<file path="src/rtl/button_conditioner.sv">
// Button front-end: synchronises, debounces and edge-detects N raw buttons.
// Each channel produces a debounced level plus one-cycle press and release
// pulses. A held button can optionally emit repeated press pulses.
//
// Ports
//   clk          system clock, all state changes on its rising edge
//   clr_n        asynchronous active-low reset
//   btn_raw      raw asynchronous button pins
//   btn_level    debounced state, 1 = pressed
//   btn_press    one-cycle pulse on accepted press and on each auto-repeat
//   btn_release  one-cycle pulse on accepted release
//
// Debounce counting includes the sample that starts a change, so a change is
// accepted on the DEBOUNCE_CYCLES-th consecutive sample. A raw change that is
// stable before edge k first reaches the channel logic at edge k+2 and is
// accepted at edge k+1+DEBOUNCE_CYCLES.
module button_conditioner #(
    parameter int unsigned N               = 4,
    parameter int unsigned DEBOUNCE_CYCLES = 50000,
    parameter int unsigned REPEAT_EN       = 1,
    parameter int unsigned REPEAT_DELAY    = 25000000,
    parameter int unsigned REPEAT_PERIOD   = 10000000,
    parameter int unsigned ACTIVE_LOW      = 1
) (
    input  logic         clk,
    input  logic         clr_n,
    input  logic [N-1:0] btn_raw,
    output logic [N-1:0] btn_level,
    output logic [N-1:0] btn_press,
    output logic [N-1:0] btn_release
);

    localparam int unsigned CNT_W   = $clog2(DEBOUNCE_CYCLES + 1);
    localparam int unsigned REP_MAX = (REPEAT_DELAY > REPEAT_PERIOD) ? REPEAT_DELAY : REPEAT_PERIOD;
    localparam int unsigned REP_W   = $clog2(REP_MAX + 1);

    // Last count value before a change is accepted / a repeat fires.
    localparam logic [CNT_W-1:0] DB_LAST     = CNT_W'(DEBOUNCE_CYCLES - 1);
    localparam logic [REP_W-1:0] DELAY_LAST  = REP_W'(REPEAT_DELAY - 1);
    localparam logic [REP_W-1:0] PERIOD_LAST = REP_W'(REPEAT_PERIOD - 1);
    localparam logic [REP_W-1:0] REP_SAT     = {REP_W{1'b1}};

    // Raw level of a released button; the synchroniser resets to it.
    localparam logic [N-1:0] RAW_IDLE = (ACTIVE_LOW != 0) ? {N{1'b1}} : {N{1'b0}};

    typedef enum logic [1:0] {
        IDLE         = 2'd0,
        PRESS_WAIT   = 2'd1,
        HELD         = 2'd2,
        RELEASE_WAIT = 2'd3
    } state_t;

    logic [N-1:0] sync1;
    logic [N-1:0] sync2;
    logic [N-1:0] act;

    // Two-flop synchroniser for every button bit.
    always_ff @(posedge clk or negedge clr_n) begin
        if (!clr_n) begin
            sync1 <= RAW_IDLE;
            sync2 <= RAW_IDLE;
        end else begin
            sync1 <= btn_raw;
            sync2 <= sync1;
        end
    end

    // Normalise polarity: act = 1 means the button is pressed.
    assign act = (ACTIVE_LOW != 0) ? ~sync2 : sync2;

    for (genvar ch = 0; ch < int'(N); ch++) begin : g_ch

        state_t           state_q, state_d;
        logic [CNT_W-1:0] cnt_q, cnt_d;
        logic [REP_W-1:0] rep_q, rep_d;
        logic             periodic_q, periodic_d;
        logic             level_q, level_d;
        logic             press_q, press_d;
        logic             release_q, release_d;
        logic             rep_fire_c;

        // Repeat fires once the held count reaches the current target:
        // the initial delay first, then the period between repeats.
        always_comb begin
            rep_fire_c = 1'b0;
            if (REPEAT_EN != 0) begin
                if (periodic_q) begin
                    rep_fire_c = (rep_q >= PERIOD_LAST);
                end else begin
                    rep_fire_c = (rep_q >= DELAY_LAST);
                end
            end
        end

        // Channel state register.
        always_ff @(posedge clk or negedge clr_n) begin
            if (!clr_n) begin
                state_q    <= IDLE;
                cnt_q      <= '0;
                rep_q      <= '0;
                periodic_q <= 1'b0;
                level_q    <= 1'b0;
                press_q    <= 1'b0;
                release_q  <= 1'b0;
            end else begin
                state_q    <= state_d;
                cnt_q      <= cnt_d;
                rep_q      <= rep_d;
                periodic_q <= periodic_d;
                level_q    <= level_d;
                press_q    <= press_d;
                release_q  <= release_d;
            end
        end

        // Debounce / repeat next-state logic.
        always_comb begin
            state_d    = state_q;
            cnt_d      = cnt_q;
            rep_d      = rep_q;
            periodic_d = periodic_q;
            level_d    = level_q;
            press_d    = 1'b0;
            release_d  = 1'b0;

            unique case (state_q)
                IDLE: begin
                    if (act[ch]) begin
                        if (DEBOUNCE_CYCLES == 1) begin
                            // Single-sample debounce accepts immediately.
                            state_d    = HELD;
                            cnt_d      = '0;
                            level_d    = 1'b1;
                            press_d    = 1'b1;
                            rep_d      = '0;
                            periodic_d = 1'b0;
                        end else begin
                            state_d = PRESS_WAIT;
                            cnt_d   = CNT_W'(1);
                        end
                    end
                end

                PRESS_WAIT: begin
                    if (!act[ch]) begin
                        // Bounce rejected, nothing reported.
                        state_d = IDLE;
                        cnt_d   = '0;
                    end else if (cnt_q >= DB_LAST) begin
                        state_d    = HELD;
                        cnt_d      = '0;
                        level_d    = 1'b1;
                        press_d    = 1'b1;
                        rep_d      = '0;
                        periodic_d = 1'b0;
                    end else begin
                        cnt_d = cnt_q + CNT_W'(1);
                    end
                end

                HELD: begin
                    if (!act[ch]) begin
                        if (DEBOUNCE_CYCLES == 1) begin
                            state_d   = IDLE;
                            cnt_d     = '0;
                            level_d   = 1'b0;
                            release_d = 1'b1;
                        end else begin
                            state_d = RELEASE_WAIT;
                            cnt_d   = CNT_W'(1);
                        end
                    end else if (REPEAT_EN != 0) begin
                        if (rep_fire_c) begin
                            press_d    = 1'b1;
                            rep_d      = '0;
                            periodic_d = 1'b1;
                        end else if (rep_q != REP_SAT) begin
                            rep_d = rep_q + REP_W'(1);
                        end
                    end
                end

                RELEASE_WAIT: begin
                    // rep stays frozen here and resumes if the release bounces.
                    if (act[ch]) begin
                        state_d = HELD;
                        cnt_d   = '0;
                    end else if (cnt_q >= DB_LAST) begin
                        state_d   = IDLE;
                        cnt_d     = '0;
                        level_d   = 1'b0;
                        release_d = 1'b1;
                    end else begin
                        cnt_d = cnt_q + CNT_W'(1);
                    end
                end

                default: begin
                    state_d = IDLE;
                    cnt_d   = '0;
                end
            endcase
        end

        assign btn_level[ch]   = level_q;
        assign btn_press[ch]   = press_q;
        assign btn_release[ch] = release_q;
    end

endmodule
</file>
<file path="config.mk">
export PLATFORM = ihp-sg13g2
export DESIGN_NAME = button_conditioner
export DESIGN_NICKNAME = d
export VERILOG_FILES = /design/src/rtl/button_conditioner.sv
export SDC_FILE = /design/constraint.sdc
export NUM_CORES = 1
export LEC_CHECK = 0
export BUFFER_PORTS_ARGS = -buffer_cell sg13g2_buf_2
export CAP_MARGIN = 20
export CELL_PAD_IN_SITES_DETAIL_PLACEMENT = 1
export CELL_PAD_IN_SITES_GLOBAL_PLACEMENT = 1
export CORE_MARGIN = 20
export CORE_UTILIZATION = 30
export DETAILED_ROUTE_END_ITERATION = 12
export HOLD_SLACK_MARGIN = 0.15
export PLACE_DENSITY_LB_ADDON = 0.1
export REMOVE_ABC_BUFFERS = 1
export SYNTH_ARGS = -nofsm -noshare
export SYNTH_HDL_FRONTEND = slang
export SYNTH_SLANG_ARGS = --single-unit
</file>
<file path="constraint.sdc">
create_clock -name clk -period 4.6 [get_ports clk]
set_input_delay 0.23 -clock clk [delete_from_list [all_inputs] [get_ports clk]]
set_output_delay 0.23 -clock clk [all_outputs]
set_load 0.005 [all_outputs]
</file>
==> impl_metrics.py <==
metrics = {
    "outcome": {
        "status": "finished, violations left",
        "violations": "fanout limit",
    },
    "sta": {
        "setup_viol": 0,
        "max_freq_ghz": 0.488,
        "fin_crit_sh_pct": 44.6,
        "relSlewSlack_pct": 77.0,
        "finalHoldViolations": 0,
        "final.setup.tns_ns": 0,
        "setup_ws_ns": 2.55,
        "skew_ns": 0.00756,
        "period_needed_ns": 2.05,
        "worst_pin_slew_ns": 0.577,
        "slew_violations": 0,
        "drv_fanout": 1,
        "rsz0062_at_grt": "no",
    },
    "die": {
        "die_area_mm2": 0.0890,
        "num_tap_cells": 0,
        "initial_core_util_pct": 30.6,
        "row_count": 67,
        "die_h_um": 298,
        "core_area_mm2": 0.0654,
        "die_w_um": 298,
        "pin_count": 18,
    },
    "route": {
        "drc": 0,
        "wl_mm": 36.1,
        "vias": 9036,
        "ant_nets": 0,
        "wl_per_cell_um": 26.4,
        "drt-vias-per-instance": 6.61,
        "firstDrtPassIters": 4,
        "drtIter0Drc": 341,
    },
    "cts": {
        "cts_max_path_buffers": 3,
        "htree_levels": 5,
        "cts_tree": "done",
        "cts.sink_count": 196,
        "clockRootBuffer": "buf_8",
        "cts_setup_buffers": 0,
        "clock_latency_ns": 0.38,
        "cts_buffers": 49,
        "cts.clk_slew.worst_paths_ns": 0.03,
    },
    "critical_path": {
        "crit_chain": "nand3_1, or2_1, a21o_1, a21oi_1, nor2_1, buf_1, buf_1, a21o_1, a21o_1",
        "crit_path_start": "g_ch[3].rep_q[0]",
        "startpoint_type": "flip-flop",
        "cp_max_fo": 8,
        "path_buf_inv": 2,
        "cpLargestDelayFamily": "simple AND/OR/NAND/NOR gates",
        "r2r-start": "g_ch[3].rep_q[0]",
        "rrSetupSlack_ns": 2.55,
        "cp.required_ns": 4.86,
        "cp_slowest_cell": "a21oi_1",
        "r2r_end": "g_ch[3].rep_q[17]",
        "cpPeakStageDelay_ns": 0.27,
        "r2r_cells": 9,
        "crit_type": "reg2reg",
        "crit_path_end_kind": "flip-flop",
        "cp_common_cell": "a21o_1",
        "endpoint": "g_ch[3].rep_q[17]",
        "timing.critical_path.depth": 9,
        "crit_arrival_ns": 2.31,
    },
    "power_and_ir_drop": {
        "p_leak_nw": 2730,
        "powerDensity_mw_per_mm2": 187,
        "p_total_w": 0.00399,
        "ir_drop_uv": 4730,
    },
    "logic_synthesis": {
        "ys_top_cells_by_area": "dfrbpq_1, o21ai_1, nor2_1, nand2_1, buf_1",
        "ys.flop_type": "dfrbpq_1",
        "synth_area_leader_cell": "dfrbpq_1",
        "ys_ff_latch": 196,
        "synth_mux_area_share_pct": 0.181,
        "yosys_warnings": 1,
        "synthSimpleGateAreaFrac_pct": 25.8,
        "synthTopCellsByCount": "dfrbpq_1, o21ai_1, nor2_1",
        "synth_compound_area_share_pct": 15.8,
        "yosysTopAreaCellShare_pct": 47.9,
        "netlist_area_mm2": 0.0200,
        "synth.distinct_cells": 33,
        "synth_cells": 1340,
        "synth.most_common_cell": "dfrbpq_1",
        "synth-seq-area-share_pct": 47.9,
        "synth_area_per_cell_um2": 14.9,
        "synth_comb_area_leader": "simple AND/OR/NAND/NOR gates",
        "synth_xor_area_share_pct": 2.90,
    },
    "run": {
        "drv_cap": 0,
    },
    "cells_and_area": {
        "insertedDiodeCount": 0,
        "finalNonFillerCells": 1367,
        "nets": 1371,
        "drive_gt1_share_pct": 5.27,
        "final_cell_area_mm2": 0.0213,
        "area_delta_synth_final_pct": 6.56,
    },
    "global_routing": {
        "grt.overflow.total": 0,
        "grt_max_degree": 17,
        "grt_pass1_vias": 9657,
        "grt_usage_pct": 5.38,
        "grt_pass1_wl_mm": 59.4,
        "grt_antenna_before_repair": 0,
    },
    "placed_design": {
        "gp_congestion": 0.464,
        "placed_cells": 1309,
        "dp_hpwl_mm": 25.9,
        "port_buffers": 17,
        "place_area_mm2": 0.0197,
        "place_ws_ns": 2.51,
    },
    "worst_hold_path": {
        "min_path_type": "reg2reg",
    },
}
## metrics by stage
step / hold slack, ns / util, %
floorplan: 0.184 / -
global placement: 0.184 / 30.2
detailed placement: 0.186 / 30.2
CTS: 0.193 / 32.6
global route: 0.196 / 32.6
finish: 0.193 / 32.6
## cell usage in the layout (no fill, tap or decap), drive strengths merged, types with 19 or more instances in the layout
cell type / n
dfrbpq: 196
o21ai: 160
buf: 146
nor2: 115
nand2: 112
inv: 86
nand3: 77
a21oi: 76
nor3: 58
a21o: 55
nand4: 38
and2: 32
nand2b: 29
nor4: 29
xnor2: 22
nor2b: 19
## worst min-delay path by stage
stage	startpoint	end	slack, ns	cells after the start
global route	sync1[0]	sync2[0]	0.20	0
global placement	sync1[3]	sync2[3]	0.18	0
finish	sync1[1]	sync2[1]	0.19	0
CTS	sync1[1]	sync2[1]	0.19	0
floorplan	sync1[0]	sync2[0]	0.18	0
detailed placement	sync1[1]	sync2[1]	0.19	0
## layer usage
metal	up-vias	track usage (%)	part of all wire, %	wire length, um
Metal4	0	0	0.99	356
Metal2	4185	13.0	54	19600
Metal1	4795	-	-	-
Metal3	56	8.89	45	16100
Metal5	-	0	0	0
## repair_timing
action	4_1_cts	5_1_grt
endpoints found under the hold margin	6	0
hold buffers	5	0
endpoints found under the setup margin	0	0
resized for setup	0	0
## power by group
part | internal (W) | total, W | switching (W)
clock | 0.00104 | 0.00158 | 0.000541
combinational | 0.0000223 | 0.0000766 | 0.0000542
sequential | 0.00232 | 0.00233 | 0.0000129
total | 0.00338 | 0.00399 | 0.000608
## state kept, by name, indices dropped and copies added (netlist names)
name             flops
g_ch.periodic_q      4
g_ch.cnt_q          64
g_ch.level_q         4
g_ch.release_q       4
sync1                4
g_ch.state_q         8
g_ch.press_q         4
g_ch.rep_q         100
sync2                4
## logic make-up after synthesis
logic type | Yosys count
compound gates | 317
xor+xnor | 40
buf+inv | 210
flops | 196
mux | 2
simple gates | 575
## cell type report
| class | instances | area (um^2) |
|---|---|---|
| fill | 4673 | 44100 |
| sequential | 196 | 9600 |
| multi-input combinational | 934 | 8960 |
| clock buffer | 49 | 1500 |
| timing repair buffer | 102 | 816 |
| inverter | 82 | 446 |
| clock inverter | 4 | 21.8 |
Note: power is estimated with default switching activity, not from simulation.
